==> src/rtl/stack_unit_if.sv <==
// Controller handshake plus shared data-bus signals of the hardware stack engine.
// slave = stack engine side, master = controller/memory/arbiter side.
interface stack_unit_if;
    logic       stack_op_ongoing;
    logic       push_or_pop;
    logic       stack_op_end;
    logic [7:0] pc;
    logic [7:0] status_din;
    logic [7:0] return_addr;
    logic [7:0] status_dout;
    logic [7:0] sp;
    logic       bus_req;
    logic       bus_grant;
    logic [7:0] mem_addr;
    logic       mem_wr;
    logic       mem_rd;
    logic [7:0] mem_dout;
    logic [7:0] mem_din;
    logic       stack_ovf;
    logic       stack_unf;

    modport slave (
        input  stack_op_ongoing, push_or_pop, pc, status_din, bus_grant, mem_din,
        output stack_op_end, return_addr, status_dout, sp, bus_req,
               mem_addr, mem_wr, mem_rd, mem_dout, stack_ovf, stack_unf
    );

    modport master (
        output stack_op_ongoing, push_or_pop, pc, status_din, bus_grant, mem_din,
        input  stack_op_end, return_addr, status_dout, sp, bus_req,
               mem_addr, mem_wr, mem_rd, mem_dout, stack_ovf, stack_unf
    );
endinterface

==> src/rtl/stack_unit.sv <==
// Stack engine: push saves {pc, status} to data memory, pop restores them; owns SP.
// Latency 4 cycles + grant wait + stall cycles (1 on a failed bounds check); a dropped grant stalls the access.
module stack_unit #(
    parameter logic [7:0] STACK_TOP   = 8'hFF,
    parameter logic [7:0] STACK_LIMIT = 8'hE0
) (
    input  logic         clk,
    input  logic         rst,
    stack_unit_if.slave  sif
);

    typedef enum logic [2:0] {IDLE, ARB, ACC0, ACC1, DONE, HOLD} state_t;

    state_t     state_q, state_d;
    logic       op_push_q;
    logic [7:0] pc_q, st_q, sp_q, ret_q, sdo_q;
    logic       ovf_q, unf_q;
    logic       push_fail, pop_fail, chk_fail;
    logic       in_acc, xfer;

    // sp-1 < LIMIT rewritten as sp < LIMIT+1 so nothing underflows at sp=0
    assign push_fail = {1'b0, sp_q} < ({1'b0, STACK_LIMIT} + 9'd1);
    assign pop_fail  = ({1'b0, sp_q} + 9'd2) > {1'b0, STACK_TOP};
    assign chk_fail  = sif.push_or_pop ? push_fail : pop_fail;

    assign in_acc = (state_q == ACC0) || (state_q == ACC1);
    assign xfer   = in_acc && sif.bus_grant;

    always_ff @(posedge clk or negedge rst) begin
        if (!rst) begin
            state_q   <= IDLE;
            op_push_q <= 1'b0;
            pc_q      <= 8'h00;
            st_q      <= 8'h00;
            sp_q      <= STACK_TOP;
            ret_q     <= 8'h00;
            sdo_q     <= 8'h00;
            ovf_q     <= 1'b0;
            unf_q     <= 1'b0;
        end else begin
            state_q <= state_d;
            if (state_q == IDLE && sif.stack_op_ongoing) begin
                op_push_q <= sif.push_or_pop;
                pc_q      <= sif.pc;
                st_q      <= sif.status_din;
                if (chk_fail) begin
                    if (sif.push_or_pop) ovf_q <= 1'b1;
                    else                 unf_q <= 1'b1;
                end
            end
            if (xfer && !op_push_q) begin
                if (state_q == ACC0) sdo_q <= sif.mem_din;
                else                 ret_q <= sif.mem_din;
            end
            if (xfer && state_q == ACC1)
                sp_q <= op_push_q ? sp_q - 8'd2 : sp_q + 8'd2;
        end
    end

    always_comb begin
        state_d = state_q;
        case (state_q)
            IDLE: if (sif.stack_op_ongoing) state_d = chk_fail ? DONE : ARB;
            ARB:  if (sif.bus_grant) state_d = ACC0;
            ACC0: if (sif.bus_grant) state_d = ACC1;
            ACC1: if (sif.bus_grant) state_d = DONE;
            DONE: state_d = HOLD;
            HOLD: if (!sif.stack_op_ongoing) state_d = IDLE;
            default: state_d = IDLE;
        endcase
    end

    // Bus outputs come straight from the state register; strobes are gated by the live grant
    always_comb begin
        sif.mem_addr = 8'h00;
        sif.mem_dout = 8'h00;
        case (state_q)
            ACC0: begin
                sif.mem_addr = op_push_q ? sp_q : sp_q + 8'd1;
                sif.mem_dout = op_push_q ? pc_q : 8'h00;
            end
            ACC1: begin
                sif.mem_addr = op_push_q ? sp_q - 8'd1 : sp_q + 8'd2;
                sif.mem_dout = op_push_q ? st_q : 8'h00;
            end
            default: ;
        endcase
    end

    assign sif.bus_req      = (state_q == ARB) || in_acc;
    assign sif.mem_wr       = xfer && op_push_q;
    assign sif.mem_rd       = xfer && !op_push_q;
    assign sif.stack_op_end = (state_q == DONE);
    assign sif.sp           = sp_q;
    assign sif.return_addr  = ret_q;
    assign sif.status_dout  = sdo_q;
    assign sif.stack_ovf    = ovf_q;
    assign sif.stack_unf    = unf_q;

endmodule

==> src/flat_wrapper.sv <==
// flat-port wrapper written by rule: the top's interface ports become plain ports
module stack_unit_flat 
#(
    parameter logic [7:0] STACK_TOP   = 8'hFF,
    parameter logic [7:0] STACK_LIMIT = 8'hE0
)
  (clk, rst, sif_stack_op_ongoing, sif_push_or_pop, sif_pc, sif_status_din, sif_bus_grant, sif_mem_din, sif_stack_op_end, sif_return_addr, sif_status_dout, sif_sp, sif_bus_req, sif_mem_addr, sif_mem_wr, sif_mem_rd, sif_mem_dout, sif_stack_ovf, sif_stack_unf);
  stack_unit_if sif_i ();
  input  logic clk;
  input  logic rst;
  input wire logic [$bits(sif_i.stack_op_ongoing)-1:0] sif_stack_op_ongoing;
  input wire logic [$bits(sif_i.push_or_pop)-1:0] sif_push_or_pop;
  input wire logic [$bits(sif_i.pc)-1:0] sif_pc;
  input wire logic [$bits(sif_i.status_din)-1:0] sif_status_din;
  input wire logic [$bits(sif_i.bus_grant)-1:0] sif_bus_grant;
  input wire logic [$bits(sif_i.mem_din)-1:0] sif_mem_din;
  output wire logic [$bits(sif_i.stack_op_end)-1:0] sif_stack_op_end;
  output wire logic [$bits(sif_i.return_addr)-1:0] sif_return_addr;
  output wire logic [$bits(sif_i.status_dout)-1:0] sif_status_dout;
  output wire logic [$bits(sif_i.sp)-1:0] sif_sp;
  output wire logic [$bits(sif_i.bus_req)-1:0] sif_bus_req;
  output wire logic [$bits(sif_i.mem_addr)-1:0] sif_mem_addr;
  output wire logic [$bits(sif_i.mem_wr)-1:0] sif_mem_wr;
  output wire logic [$bits(sif_i.mem_rd)-1:0] sif_mem_rd;
  output wire logic [$bits(sif_i.mem_dout)-1:0] sif_mem_dout;
  output wire logic [$bits(sif_i.stack_ovf)-1:0] sif_stack_ovf;
  output wire logic [$bits(sif_i.stack_unf)-1:0] sif_stack_unf;
  assign sif_i.stack_op_ongoing = sif_stack_op_ongoing;
  assign sif_i.push_or_pop = sif_push_or_pop;
  assign sif_i.pc = sif_pc;
  assign sif_i.status_din = sif_status_din;
  assign sif_i.bus_grant = sif_bus_grant;
  assign sif_i.mem_din = sif_mem_din;
  assign sif_stack_op_end = sif_i.stack_op_end;
  assign sif_return_addr = sif_i.return_addr;
  assign sif_status_dout = sif_i.status_dout;
  assign sif_sp = sif_i.sp;
  assign sif_bus_req = sif_i.bus_req;
  assign sif_mem_addr = sif_i.mem_addr;
  assign sif_mem_wr = sif_i.mem_wr;
  assign sif_mem_rd = sif_i.mem_rd;
  assign sif_mem_dout = sif_i.mem_dout;
  assign sif_stack_ovf = sif_i.stack_ovf;
  assign sif_stack_unf = sif_i.stack_unf;
  stack_unit #(.STACK_TOP(STACK_TOP), .STACK_LIMIT(STACK_LIMIT)) u_core (.clk(clk), .rst(rst), .sif(sif_i));
endmodule
==> config.mk <==
export PLATFORM = ihp-sg13g2
export DESIGN_NAME = stack_unit_flat
export DESIGN_NICKNAME = d
export VERILOG_FILES = /design/src/rtl/stack_unit_if.sv /design/src/rtl/stack_unit.sv /design/src/flat_wrapper.sv
export SDC_FILE = /design/constraint.sdc
export NUM_CORES = 1
export LEC_CHECK = 0
export ABC_AREA = 1
export BUFFER_PORTS_ARGS = -buffer_cell sg13g2_buf_2
export CORE_UTILIZATION = 25
export CTS_CLUSTER_SIZE = 8
export DETAILED_ROUTE_END_ITERATION = 16
export GPL_TIMING_DRIVEN = 0
export PLACE_DENSITY = 0.52
export SETUP_SLACK_MARGIN = 0.3
export SLEW_MARGIN = 20
export SYNTH_ARGS = -nofsm -noshare
export SYNTH_HDL_FRONTEND = slang
export SYNTH_SLANG_ARGS = --single-unit
==> constraint.sdc <==
create_clock -name clk -period 1.95 [get_ports clk]
set_clock_uncertainty 0.15 [all_clocks]
set_input_delay 0.2925 -clock clk [delete_from_list [all_inputs] [get_ports clk]]
set_output_delay 0.2925 -clock clk [all_outputs]
set_load 0.01 [all_outputs]
# Word-level counts from Yosys, hierarchy flattened

Cells that the tools add are included.

Register bits: 46
Bits of input ports: 29
Output and inout port bits: 46
Logic and storage cells: 57

Add/subtract/negate cells: 5
Order comparisons: 2
Eq/ne operators: 10
Mux-type cells: 15
Bitwise operators: 2
Reduce and logical (&&, ||, !) cells: 14

Operators by type and width:

| kind                  | count |
|---|---|
| $mux W8               | 5 |
| $pmux W8 S2           | 2 |
| $mux W3               | 6 |
| $pmux W3 S6           | 1 |
| $ne A2 B2 Y1 const B  | 5 |
| $add A8 B2 Y9 const B | 1 |
| $gt A9 B8 Y1 const B  | 1 |
| $add A8 B1 Y8 const B | 1 |
| $add A8 B2 Y8 const B | 1 |
| $lt A8 B8 Y1 const B  | 1 |
| $sub A8 B1 Y8 const B | 1 |
| $sub A8 B2 Y8 const B | 1 |
| $eq A3 B2 Y1 const B  | 2 |
| $eq A3 B3 Y1 const B  | 2 |
| $reduce_and A3 Y1     | 2 |
| $logic_and A1 B1 Y1   | 5 |
| $reduce_and A5 Y1     | 1 |
| $reduce_and A2 Y1     | 2 |
| $eq A3 B1 Y1 const B  | 1 |
| $logic_not A3 Y1      | 1 |
| $logic_or A1 B1 Y1    | 2 |
| $not A1 Y1            | 2 |
| $logic_not A1 Y1      | 1 |
| $mux W1               | 1 |

# Depth between registers and ports, before layout

Gate-level depths: netlist of run 1.

Depth in word-level cells: 6
Gate-level depth with buffers: 8
Gate-level depth less buffers: 8

# Worst setup path after synthesis of run 1

No wires, ideal clock.

Kind: reg2out
Start point: reg u_core.sp_q[1] (netlist: u_core.sif.sp[1])
End point: out sif_mem_addr[7]
Arrival: 0.863 ns
Required time: 1.507 ns
Slack: 0.645 ns
Stages on the path, launching flop included: 7
Path buffers: 0
Cell sequence: dfrbpq_1 > nor2_2 > nand3_1 > nor2b_2 > nand3_1 > xnor2_1 > nor2_1

Longest elaborated chain between the ends: 3
Elaborated cells between the ends (all ways): 6
Classes of those cells: add/sub: 3; mux: 3

Ends and longest elaborated chain:

| element                               | RTL line                           | RTL |
|---|---|---|
| from (decl)                           | stack_unit.sv:16                   | `logic [7:0] pc_q, st_q, sp_q, ret_q, sdo_q;` |
| from (signal assigned)                | stack_unit.sv:56                   | `sp_q <= op_push_q ? sp_q - 8'd2 : sp_q + 8'd2;` |
| $add A8 B2 Y8 (tied with other cells) | stack_unit.sv:83                   | `sif.mem_addr = op_push_q ? sp_q - 8'd1 : sp_q + 8'd2;` |
| $mux W8, on equally long branches     | stack_unit.sv:83, stack_unit.sv:79 |  |
| $pmux W8 S2 (*)                       | stack_unit.sv:77                   | `case (state_q)` |
| to (decl)                             | flat_wrapper.sv:22                 | `output wire logic [$bits(sif_i.mem_addr)-1:0] sif_mem_addr;` |

Mark *: on every way between the ends. The rest lies on a longest branch, timed or not.

# Final worst setup path of run 1

Start point: reg u_core.sp_q[2] (netlist: u_core.sif.sp[2])
End point: out sif_mem_addr[7]

Same word-level chain as after synthesis.

==> out/qor.yml, run 1 <==
clocking:
  clkTransAtPathRegs_ps: 50
  cts_tree: "done"
  cts.htree.levels: 3
  cts_hold_buffers: 0
  clk_path_buf_depth: 2
  cts_buffers: 9
  clk_latency_ps: 230
  clock-sinks: 45
  root_buffer: "buf_4"
synthesis:
  synth_cells: 253
  synth_area_leaders: "dfrbpq_1 (55%), nand2_1 (10%), o21ai_1 (9.0%), inv_1 (3.9%), mux2_1 (3.6%)"
  ys_types: 28
  synth_flop_cell: "dfrbpq_1"
  ys_top_cells_by_count: "nand2_1 (56), dfrbpq_1 (45), o21ai_1 (40), inv_1 (29), nor2_1 (12)"
  ys_seq_area_frac: 0.546
  synth_nets: 282
  ys_warn_count: 1
  synth_top_cell_by_area: "dfrbpq_1"
  synth_top_area_share: 0.546
  syn-cell-area_mm2: 0.00404
  synth.avg_cell_area_um2: 15.9
  yosysMostFrequentCell: "nand2_1"
  ys_ff_latch: 45
placed_design:
  placed_area_mm2: 0.00481
  port_buffers: 73
  place.gp.congestion: 0.505
  dp_cells: 341
  place_ws_ps: 194
  dpl.hpwl_um: 7450
sta:
  period_needed_ps: 1620
  setup_viol: 0
  maxSlewHeadroom: 0.885
  drv_fanout: 0
  maxSlewViolCount: 0
  max_freq_mhz: 617
  hold_violations: 0
  final.setup.tns_ps: 0
  post-route-period-util: 0.831
  fin_ws_ps: 329
  worst_pin_slew_ps: 287
  rsz0062_at_grt: "yes"
route:
  first_pass_iters: 4
  viasPerCell: 5.52
  drc: 0
  drt_iter0_drc: 104
  drtAntennaViolNets: 0
  wire_per_inst_um: 26.7
  routed_wl_um: 9840
  num_vias: 2033
pwr:
  p_int_mw: 2.50
  seq_power_share: 0.568
  power_switching_mw: 0.968
  peakVddDrop_mv: 8.99
  power_density_mw_per_mm2: 669
  switching_share: 0.279
  p_leak_nw: 686
  comb_power_share: 0.321
  power.share.clock: 0.111
run_status:
  status: "completed"
setup_path:
  crit_path_end_kind: "primary output"
  max_stage_delay_ps: 200
  slowest_stage: "dfrbpq_2"
  path_max_fanout: 3
  cp-start-kind: "register"
  crit_end: "sif_mem_addr[7]"
  worst-path-buf-inv: 2
  cp_num_cells: 8
  r2r_setup_slack_ps: 500
  cp_data_arrival_time_ps: 1180
  r2r-start: "u_core.state_q[2]$_DFFE_PN0P_"
  crit_start: "u_core.sif.sp[2]$_DFFE_PN1P_"
  crit_family: "simple AND/OR/NAND/NOR gates"
  r2r-end: "u_core.sif.status_dout[6]$_DFFE_PN0P_"
  required_ps: 1510
  cp_cell_sequence: "nor2_2 > nand3_1 > buf_2 > nor2b_2 > nand3_1 > xnor2_1 > nor2_1 > buf_2"
  critPathKind: "reg2out"
  r2r_cells: 8
floorplanning:
  dieArea_mm2: 0.0263
  placementRows: 33
  start_util: 0.255
  fp.dieW_um: 162
  io_pins: 75
  core-area_mm2: 0.0158
  tap_cells: 0
  die_y_um: 162
cells_and_area:
  instances_no_fill: 368
  fill_cells: 1070
  area_growth_pct: 28.5
  drive_gt1_frac: 0.342
  postLayoutCellArea_mm2: 0.00519
  diodes: 0
  final_nets: 396
global_route:
  grt_pass1_wl_um: 14600
  grt_max_degree: 9
  grt_pass1_vias: 2114
  grt_use_total: 0.0506
  grt-ovfl-total: 0
  antenna_found_initial: 0
hold_path:
  hold_path_class: "in2reg"
  min_from: "sif_status_din[2]"
run:
  drv_cap: 0
## worst min path at each step
stage | endpoint | slack, ps | cells past startpoint
2_1_floorplan | u_core.sif.sp[6]$_DFFE_PN1P_ | 120 | 1
3_3_place_gp | u_core.sif.stack_ovf$_DFFE_PN0P_ | 130 | 1
3_5_place_dp | u_core.sif.stack_ovf$_DFFE_PN0P_ | 130 | 1
4_1_cts | u_core.st_q[0]$_DFFE_PN0P_ | 60 | 3
5_1_grt | u_core.st_q[3]$_DFFE_PN0P_ | 60 | 3
6_report | u_core.st_q[2]$_DFFE_PN0P_ | 80 | 3
## through the flow
step	utilization	hold slack, ps	power, mW
after CTS	0.318	59.1	3.43
after floorplan	-	120	2.57
final	0.328	78.7	3.47
after global routing	0.328	57.5	3.70
after global placement	0.297	125	2.97
after detailed placement	0.304	126	3.01
## kinds of logic (layout without fill, tap and decap cells)
logic type | count (synthesis) | after routing | share of synthesized area
simple gates | 101 | 101 | 0.202
compound gates | 53 | 53 | 0.122
flops | 45 | 45 | 0.546
buf+inv | 40 | 155 | 0.0737
mux | 8 | 8 | 0.0360
xor+xnor | 5 | 5 | 0.0180
other cells | 1 | 1 | 0.00180
## sequential cells by signal (all words and copies together), names as in the netlist
name	flops
u_core.op_push_q	1
u_core.st_q	8
u_core.pc_q	8
u_core.state_q	3
u_core.sif.status_dout	8
u_core.sif.stack_ovf	1
u_core.sif.stack_unf	1
u_core.sif.return_addr	8
u_core.sif.sp	7
## area by class of cell
| cell class | count | area [um^2] | area share |
|---|---|---|---|
| plain buffers | 8 | 114 | 0.0220 |
| inverters | 32 | 191 | 0.0367 |
| tie cells | 1 | 7.26 | 0.00140 |
| repair buffers | 103 | 936 | 0.181 |
| multi-input cells | 167 | 1570 | 0.303 |
| clock inverters | 3 | 16.3 | 0.00315 |
| flip-flops and latches | 45 | 2220 | 0.428 |
| clock buffers | 9 | 131 | 0.0252 |
## worst register-to-register path: stages (launching register included)
cell and delay [ps]:
dfrbpq_2 210, inv_4 40, nand2_2 70, buf_8 100, nor3_2 170, nand2_2 180, buf_4 130, buf_1 160
o21ai_1 110
## power groups by stage
stage               sequential (mW)  clock (mW)  combinational [mW]
finish                         1.97       0.385                1.11
detailed placement             1.99           0                1.03
global route                   2.00       0.445                1.25
floorplan                      1.98           0               0.582
global placement               1.99           0               0.986
CTS                            1.98       0.404                1.05
## layout by cell type, fill, tap and decap left out, types with 2 or more instances in the layout
master / instances
and2_1: 2
a21oi_1: 7
dfrbpq_2: 7
buf_8: 4
dfrbpq_1: 38
a21o_1: 2
a22oi_1: 2
nand2_2: 8
buf_1: 23
nor3_1: 7
nor2_2: 3
nand3_1: 9
inv_4: 2
a21oi_2: 2
nor2_1: 10
xnor2_1: 5
buf_2: 79
buf_4: 14
inv_1: 30
o21ai_1: 40
nand2_1: 52
mux2_1: 8
inv_2: 3
nand2b_1: 3
nor3_2: 3
## per-layer routing
| layer | routed length [um] | share of wire | track usage | vias up |
|---|---|---|---|---|
| Metal3 | 4460 | 0.45 | 0.0879 | 31 |
| Metal1 | - | - | - | 1094 |
| Metal4 | 145 | 0.015 | 0 | 0 |
| Metal5 | 0 | 0 | 0 | - |
| Metal2 | 5240 | 0.53 | 0.118 | 908 |
## timing repair
item / CTS / global route
setup endpoints to repair: 20 / 20
setup buffers: 3 / 12
pin swaps: 1 / 3
resized for setup: 11 / 21
No activity file was read; power rests on OpenSTA's default activity.
==> run 2, diff against run 1 <==
clock period = 1.5 ns   (was 1.95 ns; I/O delays follow)
==> out/qor.yml, run 2 (same netlist as run 1, synthesis figures left out) <==
cells_and_area:
  postLayoutCellArea_mm2: 0.00612  # +18%
  area_growth_pct: 51.7
  instances_no_fill: 419  # +14%
  layout_commonest_cell: "buf_2"
  drive_gt1_frac: 0.418  # +0.0753
  final_nets: 443  # +12%
  final_cell_mix: "buf_2 (87), buf_1 (44), o21ai_1 (40)"
  diodes: 0  # unchanged
floorplanning:
  dieArea_mm2: 0.0263  # unchanged
  placementRows: 33  # unchanged
  tap_cells: 0  # unchanged
  io_pins: 75  # unchanged
  core-area_mm2: 0.0158  # unchanged
  die_y_um: 162  # unchanged
  fp.dieW_um: 162  # unchanged
  start_util: 0.255  # unchanged
pwr:
  seq_power_share: 0.507  # -0.061
  p_leak_nw: 648  # -5.6%
  peakVddDrop_mv: 8.02  # -11%
  switching_share: 0.285  # +0.00639
  p_total_mw: 5.06  # +46%
  comb_power_share: 0.384  # +0.063
  power_switching_mw: 1.44  # +49%
  power.share.clock: 0.109  # -0.002
  p_int_mw: 3.62  # +45%
  power_density_mw_per_mm2: 827  # +24%
sta:
  rsz0062_at_grt: "yes"
  setup_viol: 2  # +2
  maxSlewViolCount: 0  # unchanged
  hold_violations: 0  # unchanged
  max_freq_mhz: 648
  post-route-period-util: 1.03
  drv_fanout: 0  # unchanged
  fin_ws_ps: -43.7  # -372 ps
  maxSlewHeadroom: 0.889  # +0.00329
  worst_pin_slew_ps: 279  # -8.24 ps
  period_needed_ps: 1540
placed_design:
  placed_area_mm2: 0.00481  # +0.15%
  dpl.hpwl_um: 7390  # -0.79%
  port_buffers: 73  # unchanged
  place.gp.congestion: 0.504  # -0.24%
  dp_cells: 341  # unchanged
route:
  routed_wl_um: 10500  # +7.1%
  wl_metal4_um: 212  # +46%
  drc: 0  # unchanged
  wire_per_inst_um: 25.2  # -5.9%
  drtAntennaViolNets: 0  # unchanged
  wl_metal3_um: 4590  # +3.0%
  wl_metal2_um: 5740  # +9.6%
  viasPerCell: 5.23  # -5.3%
  num_vias: 2193  # +7.9%
  first_pass_iters: 4  # unchanged
  drt_iter0_drc: 135  # +30%
global_route:
  grt-ovfl-total: 0  # unchanged
  grt_use_total: 0.0539  # +0.00328
  grt_max_degree: 9  # unchanged
  grt_pass1_vias: 2305  # +9.0%
  grt_pass1_wl_um: 15700  # +7.6%
  antenna_found_initial: 0  # unchanged
setup_path:
  slowest_stage: "dfrbpq_2"
  cp_cell_sequence: "nor2_2 > nand3_1 > buf_2 > nor2b_2 > nand3_1 > xnor2_1 > nor2_2 > buf_2"
  cp_data_arrival_time_ps: 1170  # about the same
  r2r_cells: 10  # +2
  cp-start-kind: "register"
  critPathKind: "reg2out"
  max_stage_delay_ps: 190  # about the same
  path_max_fanout: 2  # -1
  crit_path_end_kind: "primary output"
  required_ps: 1120  # -390 ps
clocking:
  cts.htree.levels: 3  # unchanged
  clk_path_buf_depth: 2  # unchanged
  root_buffer: "buf_4"
  clock-sinks: 45  # unchanged
  clk_latency_ps: 240  # about the same
  cts_buffers: 9  # unchanged
  cts_tree: "done"
  clkTransAtPathRegs_ps: 50  # about the same
hold_path:
  hold_path_class: "in2reg"
  holdPathStages: 3  # unchanged
run_status:
  status: "finished, violations left"
  violations: "negative setup slack"
run:
  drv_cap: 0  # unchanged
==> run 2: changes by cell type in the layout (fill, tap and decap cells not counted), moves of 5 or more <==
cell	delta
nor2_2	+6
buf_1	+21
buf_2	+8
buf_8	+12
buf_4	-5
nand2_1	-15
nor2_1	-6
nand2_2	+15
dlygate4sd3_1	+11
==> run 2: area by class of cell <==
class | instances | area [um^2]
fillers | 1017 | 9690
repair buffers | 150 | 1660
plain buffers | 8 | 158
multi-input cells | 167 | 1690
flip-flops and latches | 45 | 2220
clock inverters | 3 | 16.3
tie cells | 1 | 7.26
inverters | 32 | 205
clock buffers | 13 | 160
==> run 2: worst max-delay path: cells and delay by family, from the launching register on <==
kind          cells  cell delay [ps]
simple gates      5              400
buf+inv           2              200
flops             1              190
xor+xnor          1              140
==> run 2: worst paths after layout <==
check	startpoint	to	slack, ps
max in group asynchronous	rst	u_core.pc_q[1]$_DFFE_PN0P_	400
min in group asynchronous	rst	u_core.state_q[1]$_DFFE_PN0P_	160
min reg2reg	u_core.sif.return_addr[5]$_DFFE_PN0P_	u_core.sif.return_addr[5]$_DFFE_PN0P_	140
min	sif_mem_din[0]	u_core.sif.status_dout[0]$_DFFE_PN0P_	20
max reg2reg	u_core.state_q[2]$_DFFE_PN0P_	u_core.sif.status_dout[4]$_DFFE_PN0P_	180
max	u_core.sif.sp[1]$_DFFE_PN1P_	sif_mem_addr[7]	-40
==> run 2: stage by stage <==
stage / setup TNS, ps / util / setup WS (ps) / hold WS, ps
after floorplan: 0 / - / 289 / 120
after global placement: 0 / 0.298 / 30.7 / 129
after detailed placement: -3050 / 0.305 / -173 / 134
after CTS: -43.7 / 0.370 / -23.1 / 10.2
after global routing: -1160 / 0.387 / -162 / 3.00
final: -80.8 / 0.387 / -43.7 / 23.5
==> run 2: routing by layer <==
| metal | vias to the layer above | track usage | share of wire |
|---|---|---|---|
| Metal2 | 966 | 0.131 | 0.54 |
| Metal1 | 1189 | - | - |
| Metal4 | 0 | 0.000690 | 0.020 |
| Metal5 | - | 0 | 0 |
| Metal3 | 38 | 0.0885 | 0.44 |
==> run 2: power groups by stage <==
stage | sequential (mW) | combinational, mW | clock, mW
after floorplan | 2.58 | 0.760 | 0
after global placement | 2.59 | 1.28 | 0
after detailed placement | 2.59 | 1.33 | 0
after CTS | 2.55 | 1.79 | 0.566
after global routing | 2.61 | 2.14 | 0.623
final | 2.57 | 1.94 | 0.551
==> run 2: repair_timing <==
item	4_1_cts	5_1_grt
hold buffers	8	3
hold endpoints to repair	8	3
setup endpoints to repair	62	58
pin swaps	17	18
setup buffers	36	15
gates resized for setup	77	26
==> run 3, diff against run 2 <==
ABC_CLOCK_PERIOD_IN_PS = 1750   (was unset)
clock period = 1.75 ns   (was 1.5 ns; I/O delays follow)
==> out/qor.yml, run 3 (same netlist as run 1, synthesis figures left out) <==
sta:
  rsz0062_at_grt: "yes"
  max_freq_mhz: 641
  maxSlewViolCount: 0  # unchanged
  period_needed_ps: 1560
  drv_fanout: 0  # unchanged
  fin_ws_ps: 191  # +235 ps
  hold_violations: 0  # unchanged
  final.setup.tns_ps: 0  # +80.8 ps
  post-route-period-util: 0.891
  maxSlewHeadroom: 0.883  # -0.00525
  setup_viol: 0  # -2
  worst_pin_slew_ps: 292  # +13.2 ps
floorplanning:
  die_y_um: 162  # unchanged
  tap_cells: 0  # unchanged
  fp.dieW_um: 162  # unchanged
  placementRows: 33  # unchanged
  start_util: 0.255  # unchanged
  dieArea_mm2: 0.0263  # unchanged
  io_pins: 75  # unchanged
  core-area_mm2: 0.0158  # unchanged
cells_and_area:
  drive_gt1_frac: 0.359  # -0.0586
  postLayoutCellArea_mm2: 0.00560  # -8.6%
  final_cell_mix: "buf_2 (78), buf_1 (49), nand2_1 (45)"
  instances_no_fill: 401  # -4.3%
  diodes: 0  # unchanged
  regArea_mm2: 0.00222  # about the same
  area_growth_pct: 38.7
  multi_input_area_mm2: 0.00161  # -4.7%
  final_util: 0.354  # -0.0332
  fill_cells: 1063  # +4.5%
  final_nets: 429  # -3.2%
  layout_commonest_cell: "buf_2"
pwr:
  peakVddDrop_mv: 9.25  # +15%
  power_density_mw_per_mm2: 726  # -12%
  p_leak_nw: 664  # +2.6%
clocking:
  clkTransAtPathRegs_ps: 50  # about the same
  cts_buffers: 9  # unchanged
  cts.htree.levels: 3  # unchanged
  cts_tree: "done"
  clk_latency_ps: 230  # about the same
  clock-sinks: 45  # unchanged
  clk_path_buf_depth: 2  # unchanged
  root_buffer: "buf_4"
  cts_hold_buffers: 0  # -8
placed_design:
  place_ws_ps: -5.55  # +168 ps
  dp_cells: 341  # unchanged
  placed_area_mm2: 0.00481  # -0.15%
  dpl.hpwl_um: 7450  # +0.79%
  place.gp.congestion: 0.505  # +0.24%
  port_buffers: 73  # unchanged
setup_path:
  r2r-start: "u_core.sif.sp[4]$_DFFE_PN1P_"
  path_max_fanout: 6  # +4
  crit_path_end_kind: "primary output"
  required_ps: 1340  # +220 ps
  critPathKind: "reg2out"
  cp-start-kind: "register"
  cp_data_arrival_time_ps: 1150  # -20 ps
  r2r-end: "u_core.sif.sp[5]$_DFFE_PN1P_"
  r2r_setup_slack_ps: 200  # +20 ps
  r2r_cells: 14  # +4
route:
  viasPerCell: 5.43  # +3.8%
  drt_iter0_drc: 72  # -47%
  drtAntennaViolNets: 0  # unchanged
  drc: 0  # unchanged
  wire_per_inst_um: 25.9  # +3.1%
  num_vias: 2178  # -0.68%
  first_pass_iters: 4  # unchanged
  routed_wl_um: 10400  # -1.3%
hold_path:
  hold_path_class: "in2reg"
  holdPathStages: 3  # unchanged
  hold_end: "u_core.st_q[2]$_DFFE_PN0P_"
  min_from: "sif_status_din[2]"
global_route:
  grt_pass1_wl_um: 15600  # -1.1%
  grt_pass1_vias: 2208  # -4.2%
  grt_use_total: 0.0539  # about the same
  grt-ovfl-total: 0  # unchanged
  grt_max_degree: 9  # unchanged
  grtUsagemetal3: 0.0899  # +0.00133
  top_usage_layer: "Metal2"
  use_metal2: 0.130  # -0.00121
  grt_use_metal4: 0  # -0.000690
  antenna_found_initial: 0  # unchanged
run:
  drv_cap: 0  # unchanged
run_status:
  status: "completed"
## run 3: changes by cell type in the layout (fill, tap and decap cells not counted), sizes merged
cell	before	now
dlygate4sd3	11	0
buf	160	153
## run 3: through the flow
stage	hold WS [ps]	total power, mW
after floorplan	120	2.86
after global placement	125	3.31
after detailed placement	126	3.36
after CTS	28.9	3.93
after global routing	27.5	4.32
final	46.4	4.06
## run 3: worst max-delay path by stage
| stage | startpoint | end | slack, ps |
|---|---|---|---|
| final | u_core.sif.sp[4]$_DFFE_PN1P_ | sif_mem_addr[5] | 190 |
| after global routing | u_core.sif.sp[2]$_DFFE_PN1P_ | sif_mem_addr[5] | 90 |
| after CTS | u_core.sif.sp[1]$_DFFE_PN1P_ | sif_mem_addr[7] | 200 |
| after detailed placement | u_core.state_q[0]$_DFFE_PN0P_ | u_core.st_q[5]$_DFFE_PN0P_ | -6 |
| after global placement | u_core.state_q[1]$_DFFE_PN0P_ | sif_mem_dout[4] | 240 |
| after floorplan | u_core.sif.sp[1]$_DFFE_PN1P_ | sif_mem_addr[7] | 470 |
## run 3: worst max-delay path, stage by stage (launching register included)
cell,delay (ps)
dfrbpq_1,190
inv_2,60
nand3_1,160
buf_2,130
a21oi_2,60
nand2b_1,70
buf_1,80
a21oi_2,60
buf_2,100
## run 3: final cells by class
class	count	share of cell area
plain buffers	8	0.0208
clock buffers	9	0.0233
clock inverters	3	0.00292
inverters	32	0.0357
multi-input cells	167	0.289
flip-flops and latches	45	0.396
tie cells	1	0.00130
repair buffers	136	0.231
## run 3: power by group
group	total [mW]	internal (mW)	switching (mW)
Clock	0.433	0.195	0.238
Combinational	1.44	0.686	0.752
Sequential	2.19	2.03	0.160
Total	4.06	2.91	1.15
## run 3: metal layers
metal	wire length (um)	vias to the layer above
Metal5	0	-
Metal4	163	0
Metal3	4600	38
Metal2	5640	985
Metal1	-	1155
## run 3: what timing repair did
action                                  CTS  global route
pin swaps                                 6            12
gates cloned                              0             0
setup buffers                            26            22
resized for setup                        32            27
endpoints found under the setup margin   45            35
